## config.mk

```make
export PLATFORM = asap7
export DESIGN_NAME = cordic_hyp_engine
export DESIGN_NICKNAME = d
export VERILOG_FILES = /design/src/rtl/cordic_hyp_pkg.sv /design/src/rtl/cordic_hyp_step.sv /design/src/rtl/cordic_hyp_engine.sv
export SDC_FILE = /design/constraint.sdc
export NUM_CORES = 1
export LEC_CHECK = 0
export BUFFER_PORTS_ARGS = -buffer_cell BUFx2_ASAP7_75t_R
export CAP_MARGIN = 20
export CORE_MARGIN = 2
export CORE_UTILIZATION = 40
export CORNER = WC
export CTS_BUF_LIST = BUFx4_ASAP7_75t_R
export DETAILED_ROUTE_END_ITERATION = 10
export GPL_ROUTABILITY_DRIVEN = 0
export PLACE_DENSITY = 0.67
export REMOVE_ABC_BUFFERS = 1
export SLEW_MARGIN = 20
export SYNTH_ARGS = -nofsm -noshare
export SYNTH_HDL_FRONTEND = slang
export SYNTH_SLANG_ARGS = --single-unit
```

## constraint.sdc

```tcl
# times in ps, capacitances in fF
create_clock -name clk -period 3070 [get_ports clk]
set_input_delay 307 -clock clk [delete_from_list [all_inputs] [get_ports clk]]
set_output_delay 307 -clock clk [all_outputs]
set_load 2 [all_outputs]
```

## src/rtl/cordic_hyp_pkg.sv

```systemverilog
`default_nettype none
// +--------------------------------------------------------------------------+
// | Module      : cordic_hyp_pkg                                             |
// | Description : Shared types, constants and schedule helpers for the       |
// |               hyperbolic CORDIC engine.                                  |
// | Revision    : 1.0 - initial release                                      |
// +--------------------------------------------------------------------------+
package cordic_hyp_pkg;

  typedef enum logic [1:0] {
    MODE_EXP  = 2'd0,
    MODE_SINH = 2'd1,
    MODE_COSH = 2'd2,
    MODE_LN   = 2'd3
  } hyp_mode_e;

  typedef enum logic [1:0] {
    ST_IDLE = 2'd0,
    ST_LOAD = 2'd1,
    ST_RUN  = 2'd2,
    ST_FIN  = 2'd3
  } hyp_state_e;

  // Reference constants are held at Q24 and requantised to the target precision.
  localparam int c_ref_frac    = 24;
  localparam int c_inv_kh_ref  = 20258439;  // 1.2074970678
  localparam int c_rot_max_ref = 18760283;  // 1.1182
  localparam int c_ln_min_ref  = 1793484;   // 0.1069

  function automatic int requant(input int v, input int frac);
    int r;
    if (frac >= c_ref_frac) r = v <<< (frac - c_ref_frac);
    else r = (v + (1 <<< (c_ref_frac - frac - 1))) >>> (c_ref_frac - frac);
    return r;
  endfunction

  // Beyond i=7 the series term 2^-3i/3 falls below one Q24 LSB.
  function automatic int atanh_ref(input int i);
    int r;
    case (i)
      1:       r = 9215828;
      2:       r = 4285116;
      3:       r = 2108178;
      4:       r = 1049945;
      5:       r = 524459;
      6:       r = 262165;
      7:       r = 131075;
      default: r = (i >= 8 && i <= c_ref_frac) ? (1 <<< (c_ref_frac - i)) : 0;
    endcase
    return r;
  endfunction

  function automatic int atanh_fg(input int i, input int fg);
    return requant(atanh_ref(i), fg);
  endfunction

  function automatic bit is_repeat(input int i);
    return (i == 4) || (i == 13) || (i == 40);
  endfunction

  function automatic int total_steps(input int iter);
    int n;
    n = iter;
    if (iter >= 4)  n = n + 1;
    if (iter >= 13) n = n + 1;
    if (iter >= 40) n = n + 1;
    return n;
  endfunction

  function automatic int shift_of_step(input int step, input int iter);
    int k;
    int res;
    k   = 0;
    res = iter;
    for (int i = 1; i <= iter; i++) begin
      if (k == step) res = i;
      k = k + 1;
      if (is_repeat(i)) begin
        if (k == step) res = i;
        k = k + 1;
      end
    end
    return res;
  endfunction

endpackage
`default_nettype wire

```

## src/rtl/cordic_hyp_step.sv

```systemverilog
`default_nettype none
// +--------------------------------------------------------------------------+
// | Module      : cordic_hyp_step                                            |
// | Description : One combinational hyperbolic CORDIC micro-rotation.        |
// | Revision    : 1.0 - initial release                                      |
// +--------------------------------------------------------------------------+
module cordic_hyp_step
  import cordic_hyp_pkg::*;
#(
  parameter int WI  = 22,
  parameter int SHW = 6
) (
  input  logic signed [WI-1:0] i_x,
  input  logic signed [WI-1:0] i_y,
  input  logic signed [WI-1:0] i_z,
  input  logic [SHW-1:0]       i_shift,
  input  logic signed [WI-1:0] i_atanh,
  input  logic                 i_vec,
  output logic signed [WI-1:0] o_x,
  output logic signed [WI-1:0] o_y,
  output logic signed [WI-1:0] o_z
);

  logic                 w_pos;
  logic signed [WI-1:0] w_xs;
  logic signed [WI-1:0] w_ys;

  // Vectoring drives Y toward zero; rotation drives Z toward zero.
  assign w_pos = i_vec ? i_y[WI-1] : ~i_z[WI-1];
  assign w_xs  = i_x >>> i_shift;
  assign w_ys  = i_y >>> i_shift;

  assign o_x = w_pos ? (i_x + w_ys) : (i_x - w_ys);
  assign o_y = w_pos ? (i_y + w_xs) : (i_y - w_xs);
  assign o_z = w_pos ? (i_z - i_atanh) : (i_z + i_atanh);

endmodule
`default_nettype wire

```

## src/rtl/cordic_hyp_engine.sv

```systemverilog
`default_nettype none
// +--------------------------------------------------------------------------+
// | Module      : cordic_hyp_engine                                          |
// | Description : Iterative hyperbolic CORDIC computing exp/sinh/cosh/ln.    |
// | Revision    : 1.0 - initial release                                      |
// +--------------------------------------------------------------------------+
module cordic_hyp_engine
  import cordic_hyp_pkg::*;
#(
  parameter int W     = 16,
  parameter int FRAC  = 12,
  parameter int GUARD = 4,
  parameter int ITER  = 14
) (
  input  logic         clk,
  input  logic         rst_n,
  input  logic         start,
  input  logic [1:0]   mode,
  input  logic [W-1:0] x_in,
  output logic         busy,
  output logic         done,
  output logic         err,
  output logic [W-1:0] result
);

  localparam int WI  = W + GUARD + 2;
  localparam int FG  = FRAC + GUARD;
  localparam int S   = total_steps(ITER);
  localparam int STW = (S > 1) ? $clog2(S) : 1;
  localparam int SHW = 6;
  localparam int EXT = WI - W - GUARD;

  localparam logic signed [WI-1:0] c_inv_kh  = WI'(requant(c_inv_kh_ref, FG));
  localparam logic signed [WI-1:0] c_one     = WI'(1 <<< FG);
  localparam logic signed [W-1:0]  c_rot_max = W'(requant(c_rot_max_ref, FRAC));
  localparam logic signed [W-1:0]  c_ln_min  = W'(requant(c_ln_min_ref, FRAC));
  localparam logic signed [WI+1:0] c_half    = (WI+2)'(1 <<< (GUARD - 1));
  localparam logic signed [WI+1:0] c_res_max = (WI+2)'((1 <<< (W - 1)) - 1);
  localparam logic signed [WI+1:0] c_res_min = -c_res_max - (WI+2)'(1);

  hyp_state_e           r_state;
  hyp_state_e           w_next;
  hyp_mode_e            r_mode;
  logic signed [W-1:0]  r_x;
  logic signed [WI-1:0] r_xr;
  logic signed [WI-1:0] r_yr;
  logic signed [WI-1:0] r_zr;
  logic [STW-1:0]       r_step;
  logic                 r_busy;
  logic                 r_done;
  logic                 r_err;
  logic [W-1:0]         r_result;

  logic                 w_accept;
  logic                 w_is_ln;
  logic                 w_range_bad;
  logic                 w_last;
  logic signed [WI-1:0] w_x_ext;
  logic signed [WI-1:0] w_xn;
  logic signed [WI-1:0] w_yn;
  logic signed [WI-1:0] w_zn;
  logic signed [WI-1:0] w_atanh;
  logic [SHW-1:0]       w_shift;
  logic [SHW-1:0]       w_shift_tab [S];
  logic signed [WI-1:0] w_atanh_tab [S];
  logic signed [WI+1:0] w_val;
  logic signed [WI+1:0] w_rnd;
  logic [W-1:0]         w_sat;

  // Per-step shift index and angle, folding in the repeated indices.
  for (genvar s = 0; s < S; s++) begin : g_sched
    localparam int c_sh = shift_of_step(s, ITER);
    assign w_shift_tab[s] = SHW'(c_sh);
    assign w_atanh_tab[s] = WI'(atanh_fg(c_sh, FG));
  end

  assign w_shift = w_shift_tab[r_step];
  assign w_atanh = w_atanh_tab[r_step];
  assign w_last  = (r_step == STW'(S - 1));
  assign w_is_ln = (r_mode == MODE_LN);
  assign w_x_ext = {{EXT{r_x[W-1]}}, r_x, {GUARD{1'b0}}};

  assign w_range_bad = w_is_ln ? (r_x < c_ln_min)
                               : ((r_x > c_rot_max) || (r_x < -c_rot_max));

  cordic_hyp_step #(
    .WI  (WI),
    .SHW (SHW)
  ) u_step (
    .i_x     (r_xr),
    .i_y     (r_yr),
    .i_z     (r_zr),
    .i_shift (w_shift),
    .i_atanh (w_atanh),
    .i_vec   (w_is_ln),
    .o_x     (w_xn),
    .o_y     (w_yn),
    .o_z     (w_zn)
  );

  always_ff @(posedge clk or negedge rst_n) begin
    if (!rst_n) r_state <= ST_IDLE;
    else        r_state <= w_next;
  end

  // A start coinciding with the done pulse is deliberately not accepted.
  always_comb begin
    w_next   = r_state;
    w_accept = 1'b0;
    case (r_state)
      ST_IDLE: begin
        if (start && !r_done) begin
          w_next   = ST_LOAD;
          w_accept = 1'b1;
        end
      end
      ST_LOAD: w_next = w_range_bad ? ST_FIN : ST_RUN;
      ST_RUN:  if (w_last) w_next = ST_FIN;
      ST_FIN:  w_next = ST_IDLE;
      default: w_next = ST_IDLE;
    endcase
  end

  always_comb begin
    w_val = '0;
    case (r_mode)
      MODE_EXP:  w_val = {{2{r_xr[WI-1]}}, r_xr} + {{2{r_yr[WI-1]}}, r_yr};
      MODE_SINH: w_val = {{2{r_yr[WI-1]}}, r_yr};
      MODE_COSH: w_val = {{2{r_xr[WI-1]}}, r_xr};
      default:   w_val = {r_zr[WI-1], r_zr, 1'b0};
    endcase
    w_rnd = (w_val + c_half) >>> GUARD;
    if (w_rnd > c_res_max)      w_sat = c_res_max[W-1:0];
    else if (w_rnd < c_res_min) w_sat = c_res_min[W-1:0];
    else                        w_sat = w_rnd[W-1:0];
  end

  always_ff @(posedge clk or negedge rst_n) begin
    if (!rst_n) begin
      r_mode   <= MODE_EXP;
      r_x      <= '0;
      r_xr     <= '0;
      r_yr     <= '0;
      r_zr     <= '0;
      r_step   <= '0;
      r_busy   <= 1'b0;
      r_done   <= 1'b0;
      r_err    <= 1'b0;
      r_result <= '0;
    end else begin
      r_done <= 1'b0;
      case (r_state)
        ST_IDLE: begin
          if (w_accept) begin
            r_mode <= hyp_mode_e'(mode);
            r_x    <= x_in;
            r_busy <= 1'b1;
          end
        end
        ST_LOAD: begin
          r_step <= '0;
          if (!w_range_bad) begin
            if (w_is_ln) begin
              r_xr <= w_x_ext + c_one;
              r_yr <= w_x_ext - c_one;
              r_zr <= '0;
            end else begin
              r_xr <= c_inv_kh;
              r_yr <= '0;
              r_zr <= w_x_ext;
            end
          end
        end
        ST_RUN: begin
          r_xr   <= w_xn;
          r_yr   <= w_yn;
          r_zr   <= w_zn;
          r_step <= r_step + 1'b1;
        end
        ST_FIN: begin
          r_done   <= 1'b1;
          r_busy   <= 1'b0;
          r_err    <= w_range_bad;
          r_result <= w_range_bad ? '0 : w_sat;
        end
        default: ;
      endcase
    end
  end

  assign busy   = r_busy;
  assign done   = r_done;
  assign err    = r_err;
  assign result = r_result;

endmodule
`default_nettype wire
```

==> run metrics, run 1 <==
fin crit period=1564 ps; wl on M2=2460 microns; count of final max-slew check failures=0; Critical Path Source=r_step[3]; RSZ-0062 raised after global routing=no; CP startpoint kind=flip-flop; clk sink count=109; type of the tightest min-delay check=flip-flop to flip-flop; M4 routed WL=844 microns; ant diodes=0; Clk pin slew, worst setup/hold paths=59 ps; DR pass1 iterations=7; outcome=completed; H-tree levels=3; R2R Path End=r_yr[19]; Clk Latency, worst-skew pair=115 ps; # setup viols final=0; post-synthesis simple-gate area fraction=28.3%; Ys Warns=1; Final Core Density=41.7%; Total Nets Final=2,214; CTS root buffer=BUFx4; CTS tree=built; compound-gate portion of the synthesized area=35.7%; largest net degree at the start of global routing=104; CP arrival=1673 ps; Row Count=93; Die Area=868 sq um; area leader, netlist=DFFASRHQNx1; final WL=7160 microns; Routed WL per cell=2.95 microns; M3 routed WL=3690 microns; area added between synthesis and finish=2.49%; TNS Setup=0 ps; DIE HEIGHT=29.5 microns; first-pass GRT wire length=10,500 microns; largest family of logic cells by synthesized area=compound AO/OA/AOI/OAI gates; Max Cap Viol=0; CP endpoint=r_yr[19]; initial drt markers=704; hold slack final=91.5 ps; mean post-synth cell area=0.120 sq um; Worst-Margin Slew=246 ps; Post-synth ARST share=100%; Netlist cell types=48; Die X=29.5 microns; XOR/XNOR share of the synthesized area=9.90%; area share of fa/ha/maj cells after synthesis=2.58%; dominant synthesized flop cell=DFFASRHQNx1; top routing layer used=M7; GR Overflow Total=0; Total GRT Usage=9.53%; cts bufs inserted=9; mapped cell area=259 sq um; post-detail-place hpwl=5490 microns; worst r2r path cells=23; Port Buf Inserts=39; Clock Skew=12.6 ps; Crit. End Element=flip-flop; most frequent cells in the layout=AO21x1, AND2x2, OA21x2; Setup CP Type=flip-flop to flip-flop; Post-CTS Setup Inserts=0; Core ar.=637 sq um; CTS Hold Bufs=0; DR vias/cell=8.98; number of global-route vias before repair=18.4k; Post-CTS Resized=0; Yosys top cell area share=15.9%; Post-DRT Antenna Nets=0; clock buffer depth=2; Post-Synthesis Cells=2,168; Crit Path Max Fanout=38; Final Cycle Share=51.0%; slew margin rel.=23.3%; WP data required=3179 ps; worst reg2reg setup slack=1506 ps; # DRC=0; Initial Utilization=40.7%; most common cell after layout, fill and taps aside=AO21x1; Max Clock Freq=639 MHz; register area share after synthesis=15.9%; vias=21.8k; # IOs=40; top cells by area, synth=DFFASRHQNx1, AO21x1, XNOR2x2, OA21x2, BUFx2; worst r2r src=r_step[3]; Seq cells post-synth=109; share of layout cells above drive strength 1=35.3%; Fin. Hold Viols=0
[layer usage]
layer | vias up | global-route usage, %
M5 | 2 | 1.51
M3 | 1714 | 20.4
M1 | 7821 | -
M7 | - | 0.129
M2 | 12106 | 21.5
M6 | 2 | 0.0141
M4 | 116 | 2.37
[worst min path at each step]
stage,startpoint,to,slack [ps],cells after the start
after floorplan,r_zr[2],r_zr[2],86,1
after global placement,r_zr[2],r_zr[2],89,1
after detailed placement,r_zr[2],r_zr[2],91,1
after CTS,r_zr[2],r_zr[2],91,1
after global routing,r_zr[2],r_zr[2],94,1
final,r_zr[2],r_zr[2],92,1
[cells in the mapped netlist, types with 9 or more instances]
cell and n:
AO21x1 212, BUFx2 161, AND2x2 132, OA21x2 132
INVx1 131, NOR2x1 125, XNOR2x2 115, DFFASRHQNx1 109
AND3x1 108, NAND2x1 99, OR3x1 96, OR2x2 82
AO221x1 75, OAI21x1 56, AOI21x1 49, OA211x2 48
XOR2x2 44, MAJx2 40, AND4x1 30, AO32x1 29
OR4x1 29, NAND3x1 23, OA31x2 23, AO31x2 21
AOI211x1 21, NOR3x1 20, OA22x2 20, OAI22x1 20
OR5x1 20, AOI22x1 16, AND5x1 14, AO22x1 12
AOI221x1 11, BUFx6f 9
[worst max-delay path, cell delays in order, from the launching register on]
cell         delay, ps
DFFASRHQNx1         96
BUFx2               82
INVx3               85
BUFx2              125
AO221x2             93
BUFx2              129
OA211x2             90
NOR2x1              23
OA21x2              51
OR2x2               40
XNOR2x2             49
FAx1                53
INVx1               61
FAx1                44
INVx1               41
AO31x2              45
AOI221x1            31
OR5x1               93
OA31x2              50
AO21x2              53
AO21x2              50
AND4x2              36
OR5x1               67
OA211x2             59
[through the flow]
| stage | cell area [sq um] | worst slack, ps | std cells |
|---|---|---|---|
| global placement | 263 | 1530 | 2404 |
| CTS | 265 | 1492 | 2420 |
| global route | 266 | 1468 | 2424 |
| detailed placement | 263 | 1502 | 2404 |
| finish | 266 | 1506 | 2424 |
| floorplan | 250 | 810 | 2099 |
[sequential cells by signal, summed over array words and instances (netlist names)]
name and flops:
r_yr 22, err 1, result 16, r_xr 22, r_step 4, r_zr 22, busy 1, r_x 16
done 1, r_mode 2, r_state 2
[layout make-up]
| cell class | instances | area (sq um) |
|---|---|---|
| clock buffers | 9 | 0.919 |
| clock inverters | 7 | 1.09 |
| fillers | 3173 | 372 |
| inverters | 132 | 5.82 |
| multi-input cells | 1749 | 198 |
| flip-flops and latches | 109 | 41.3 |
| well taps | 233 | 6.79 |
| tie cells | 109 | 4.77 |
| repair buffers | 76 | 6.50 |
[cells by family after synthesis]
| logic type | after synthesis |
|---|---|
| other | 1 |
| buffers and inverters | 309 |
| DFF | 109 |
| AOI/OAI and AO/OA | 761 |
| xor gates and xnor gates | 160 |
| and+or+nand+nor | 781 |
| adders and majority gates | 47 |
Power of run 1 is left out: the tool's default activity adds up to more than one toggle a clock period on the data nets, which glitch-free logic cannot reach.
==> run 2: changes to the inputs <==
--- a/config.mk
+++ b/config.mk
@@ -13,7 +13,7 @@
 export CTS_BUF_LIST = BUFx4_ASAP7_75t_R
 export DETAILED_ROUTE_END_ITERATION = 10
 export GPL_ROUTABILITY_DRIVEN = 0
-export PLACE_DENSITY = 0.67
+export PLACE_DENSITY = 0.69
 export REMOVE_ABC_BUFFERS = 1
 export SLEW_MARGIN = 20
 export SYNTH_ARGS = -nofsm -noshare
==> constraint.sdc (replaced) <==
# times in ps, capacitances in fF
create_clock -name clk -period 1380 [get_ports clk]
set_input_delay 138 -clock clk [delete_from_list [all_inputs] [get_ports clk]]
set_output_delay 138 -clock clk [all_outputs]
set_load 2 [all_outputs]
==> run metrics, run 2 (synthesis gave the netlist of run 1 again) <==
CP max-delay cell=BUFx3; Post-DRT Antenna Nets=0; # IOs=40; Core ar.=637 sq um; DR pass1 iterations=6; Die X=29.5 microns; Port Buf Inserts=39; outcome=completed; most common cell after layout, fill and taps aside=AO21x1; Worst path max stage delay=133 ps; Post-CTS Setup Inserts=0; Max Clock Freq=753 MHz; GR Overflow Total=0; RSZ-0062 raised after global routing=no; CP startpoint kind=flip-flop; clk sink count=109; ant diodes=0; CTS Hold Bufs=0; type of the tightest min-delay check=input port to flip-flop; H-tree levels=3; vias=22.1k; Post-CTS Resized=0; delay-heaviest family, CP=compound AO/OA/AOI/OAI gates; area added between synthesis and finish=3.08%; # DRC=0; area of the multi-input gates=198 sq um; Total GRT Usage=9.55%; share of layout cells above drive strength 1=36.1%; Total Nets Final=2,242; number of global-route vias before repair=18.5k; CTS tree=built; cts bufs inserted=9; final WL=7200 microns; worst-path cell chain=BUFx3, INVx3, AOI221x1, BUFx6f, NOR2x1, NOR3x1, NOR2x1, OA21x2, OR2x2, XNOR2x2, FAx1, INVx1, FAx1, INVx1, AO31x2, AOI221x1, OR5x1, OA31x2, AO21x2, AO21x2, AND4x2, OR5x1, OA211x2; count of final max-slew check failures=0; Max Cap Viol=0; largest net degree at the start of global routing=77; Row Count=93; Worst-Margin Slew=253 ps; DR vias/cell=9.00; # setup viols final=0; fin crit period=1329 ps; WP depth=23; Initial Utilization=40.7%; Crit. End Element=flip-flop; WP data required=1490 ps; CP arrival=1439 ps; Die Area=868 sq um; clock buffer depth=2; top flop regs=r_xr x22, r_yr x22, r_zr x22; worst r2r path cells=23; Fin. Hold Viols=0; FF/Latch Area=41.3 sq um; Setup CP Type=flip-flop to flip-flop; post-detail-place hpwl=5570 microns; initial drt markers=629; Bufs and invs on worst path=5; CTS root buffer=BUFx4; hold path cells=2; fillers=3,195; most frequent cells in the layout=AO21x1, AND2x2, OA21x2; Clk Latency, worst-skew pair=115 ps; slew margin rel.=20.8%; Clk pin slew, worst setup/hold paths=57 ps; DIE HEIGHT=29.5 microns; Final Cycle Share=96.3%; Routed WL per cell=2.94 microns; Crit Path Max Fanout=49; first-pass GRT wire length=10,600 microns; hold slack final=41.7 ps; Clock Skew=12.0 ps
[run 2: cell types whose count changed in the layout (fill, tap and decap cells not counted), moves of 2 or more]
| cell | previous run | this run |
|---|---|---|
| BUFx16f | 2 | 0 |
| BUFx6f | 1 | 3 |
| BUFx3 | 3 | 12 |
| BUFx2 | 66 | 83 |
| BUFx10 | 2 | 0 |
| BUFx4f | 0 | 3 |
[run 2: through the flow]
stage	instances	util (%)	setup slack, ps	cell area, sq um	TNS [ps]
final	2452	41.9	51.4	267	0
after global routing	2452	41.9	19.1	267	0
after CTS	2448	41.9	72.7	267	0
after detailed placement	2432	41.6	80.1	265	0
after global placement	2432	41.6	101	265	0
after floorplan	2099	-	-880	250	-34606
[run 2: cell type report]
| type | instances | share of cell area (%) |
|---|---|---|
| multi-input combinational | 1749 | 74.3 |
| sequential | 109 | 15.5 |
| timing repair buffer | 104 | 3.08 |
| tap | 233 | 2.54 |
| inverter | 132 | 2.18 |
| tie | 109 | 1.78 |
| clock buffer | 9 | 0.344 |
| clock inverter | 7 | 0.338 |
[run 2: worst reg2reg max path, stage delays in order, from the launching register on]
cell         delay (ps)
DFFASRHQNx1         122
BUFx3               133
INVx3                58
AOI221x1             37
BUFx6f               61
NOR2x1               58
NOR3x1               42
NOR2x1               31
OA21x2               49
OR2x2                41
XNOR2x2              50
FAx1                 33
INVx1                49
FAx1                 41
INVx1                42
AO31x2               47
AOI221x1             28
OR5x1                89
OA31x2               50
AO21x2               54
AO21x2               52
AND4x2               35
OR5x1                68
OA211x2              59
[run 2: worst paths after layout]
path	from	to	slack, ps
max	r_step[3]	r_yr[19]	51
max reg2reg	r_step[3]	r_yr[19]	51
min	x_in[7]	r_x[7]	42
min in group asynchronous	rst_n	result[6]	45
min reg2reg	r_xr[0]	r_xr[0]	92
max in group asynchronous	rst_n	r_yr[3]	1126
[run 2: metal layers]
metal / routed length (microns) / up-vias / part of all wire (%) / global-route usage, %
M1: - / 7876 / - / -
M2: 2490 / 12322 / 35 / 21.3
M3: 3670 / 1705 / 51 / 20.2
M4: 836 / 155 / 12 / 2.62
M5: 198 / 0 / 2.7 / 1.95
M6: 0 / 0 / 0 / 0
M7: 0 / - / 0 / 0
Power of run 2 is left out for the same reason.
==> run 3: changes to the inputs <==
--- a/config.mk
+++ b/config.mk
@@ -14,6 +14,7 @@
 export DETAILED_ROUTE_END_ITERATION = 10
 export GPL_ROUTABILITY_DRIVEN = 0
 export PLACE_DENSITY = 0.69
+export RECOVER_POWER = 100
 export REMOVE_ABC_BUFFERS = 1
 export SLEW_MARGIN = 20
 export SYNTH_ARGS = -nofsm -noshare
==> run metrics, run 3 (synthesis gave the netlist of run 1 again) <==
M4 Resource Use GR=2.62%; Total GRT Usage=9.55%; outcome=complete, but fails checks; Routed WL per cell=2.94 microns; CP arrival=1447 ps; CTS Hold Bufs=0; fin crit period=1337 ps; clock buffer depth=2; first-pass GRT wire length=10,600 microns; Design Area, Final=267 sq um; GR peak layer=M2; Crit Path Max Fanout=49; top flop regs=r_xr x22, r_yr x22, r_zr x22; Setup CP Type=flip-flop to flip-flop; CTS tree=built; Port Buf Inserts=39; worst reg2reg setup slack=43 ps; RSZ-0062 raised after global routing=no; Post-DRT Antenna Nets=0; Clk Latency, worst-skew pair=116 ps; Critical Path Source=r_step[3]; Fin. Hold Viols=0; worst r2r src=r_step[3]; clk sink count=109; post-detail-place hpwl=5570 microns; share of layout cells above drive strength 1=36.1%; Final Cycle Share=96.9%; # setup viols final=0; type of the tightest min-delay check=input port to flip-flop; Die Area=868 sq um; Crit. End Element=flip-flop; DR vias/cell=9.02; final WL=7200 microns; Core ar.=637 sq um; CTS root buffer=BUFx4; hold path cells=2; GRT M2 Usage=21.3%; hold path start=x_in[7]; # IOs=40; Max Cap Viol=0; Worst-Margin Slew=447 ps; # DRC=0; DR pass1 iterations=7; Max Clock Freq=748 MHz; Post-CTS Resized=0; fillers=3,196; delay-heaviest family, CP=compound AO/OA/AOI/OAI gates; initial drt markers=570; Bufs and invs on worst path=5; slew margin rel.=-39.6%; Die X=29.5 microns; largest net degree at the start of global routing=77; Row Count=93; worst-path cell chain=BUFx3, INVx3, AOI221x1, BUFx6f, NOR2x1, NOR3x1, NOR2x1, OA21x2, OR2x2, XNOR2x2, FAx1, INVx1, FAx1, INVx1, AO31x2, AOI221x1, OR5x1, OA31x2, AO21x1, AO21x2, AND4x2, OR5x1, OA211x2; area added between synthesis and finish=3.02%; Hold Path End=r_x[7]; most frequent cells in the layout=AO21x1, AND2x2, OA21x2; TNS Setup=0 ps; CP max-delay cell=BUFx3; Clock Skew=13.1 ps; R2R Path End=r_yr[19]; vias=22.1k; Post-CTS Setup Inserts=0; H-tree levels=3; cts bufs inserted=9; Final Core Density=41.9%; count of final max-slew check failures=162; number of global-route vias before repair=18.5k; CP startpoint kind=flip-flop; Placed Area=265 sq um; Clk pin slew, worst setup/hold paths=58 ps; DIE HEIGHT=29.5 microns; Worst path max stage delay=133 ps; GR Layer Usage M3=20.2%; failing checks=slew limit; ant diodes=0; GR Overflow Total=0; Total Nets Final=2,242; worst r2r path cells=23; most common cell after layout, fill and taps aside=AO21x1; WP data required=1490 ps; Initial Utilization=40.7%
==> run 3: cell type report <==
class	instances	area, sq um	area share [%]
Multi-Input combinational cell	1749	198	74.3
Sequential cell	109	41.3	15.5
Timing Repair Buffer	104	8.09	3.03
Tap cell	233	6.79	2.54
Inverter	132	5.82	2.18
Tie cell	109	4.77	1.79
Clock buffer	9	0.919	0.344
Clock inverter	7	0.904	0.339
==> run 3: per-layer routing <==
layer  vias to the layer above  wire [microns]  share of wire [%]
M2                       12361            2480                 34
M7                           -               0                  0
M3                        1703            3690                 51
M5                           0             199                2.8
M4                         168             836                 12
M1                        7876               -                  -
M6                           0               0                  0
==> run 3: how the worst max path moves through the flow <==
stage	end	slack, ps	depth (start not counted)
after detailed placement	r_yr[19]	80	23
after global routing	r_yr[19]	11	23
after CTS	r_yr[19]	73	23
after global placement	r_yr[19]	101	23
final	r_yr[19]	43	23
after floorplan	r_xr[21]	-880	21
==> run 3: per-stage QoR <==
stage                     worst slack, ps  hold slack (ps)  cells
after CTS                            72.7             36.4   2448
final                                43.1             41.5   2452
after floorplan                      -880             85.6   2099
after global routing                 11.5             30.2   2452
after detailed placement             80.1             92.3   2432
after global placement                101             91.0   2432
==> run 3: worst register-to-register path, stage delays in order (launching register included) <==
cell,delay [ps]
DFFASRHQNx1,123
BUFx3,133
INVx3,57
AOI221x1,37
BUFx6f,59
NOR2x1,61
NOR3x1,42
NOR2x1,31
OA21x2,49
OR2x2,41
XNOR2x2,50
FAx1,33
INVx1,49
FAx1,41
INVx1,42
AO31x2,47
AOI221x1,28
OR5x1,89
OA31x2,50
AO21x1,57
AO21x2,58
AND4x2,36
OR5x1,68
OA211x2,59
Power of run 3 is left out for the same reason.
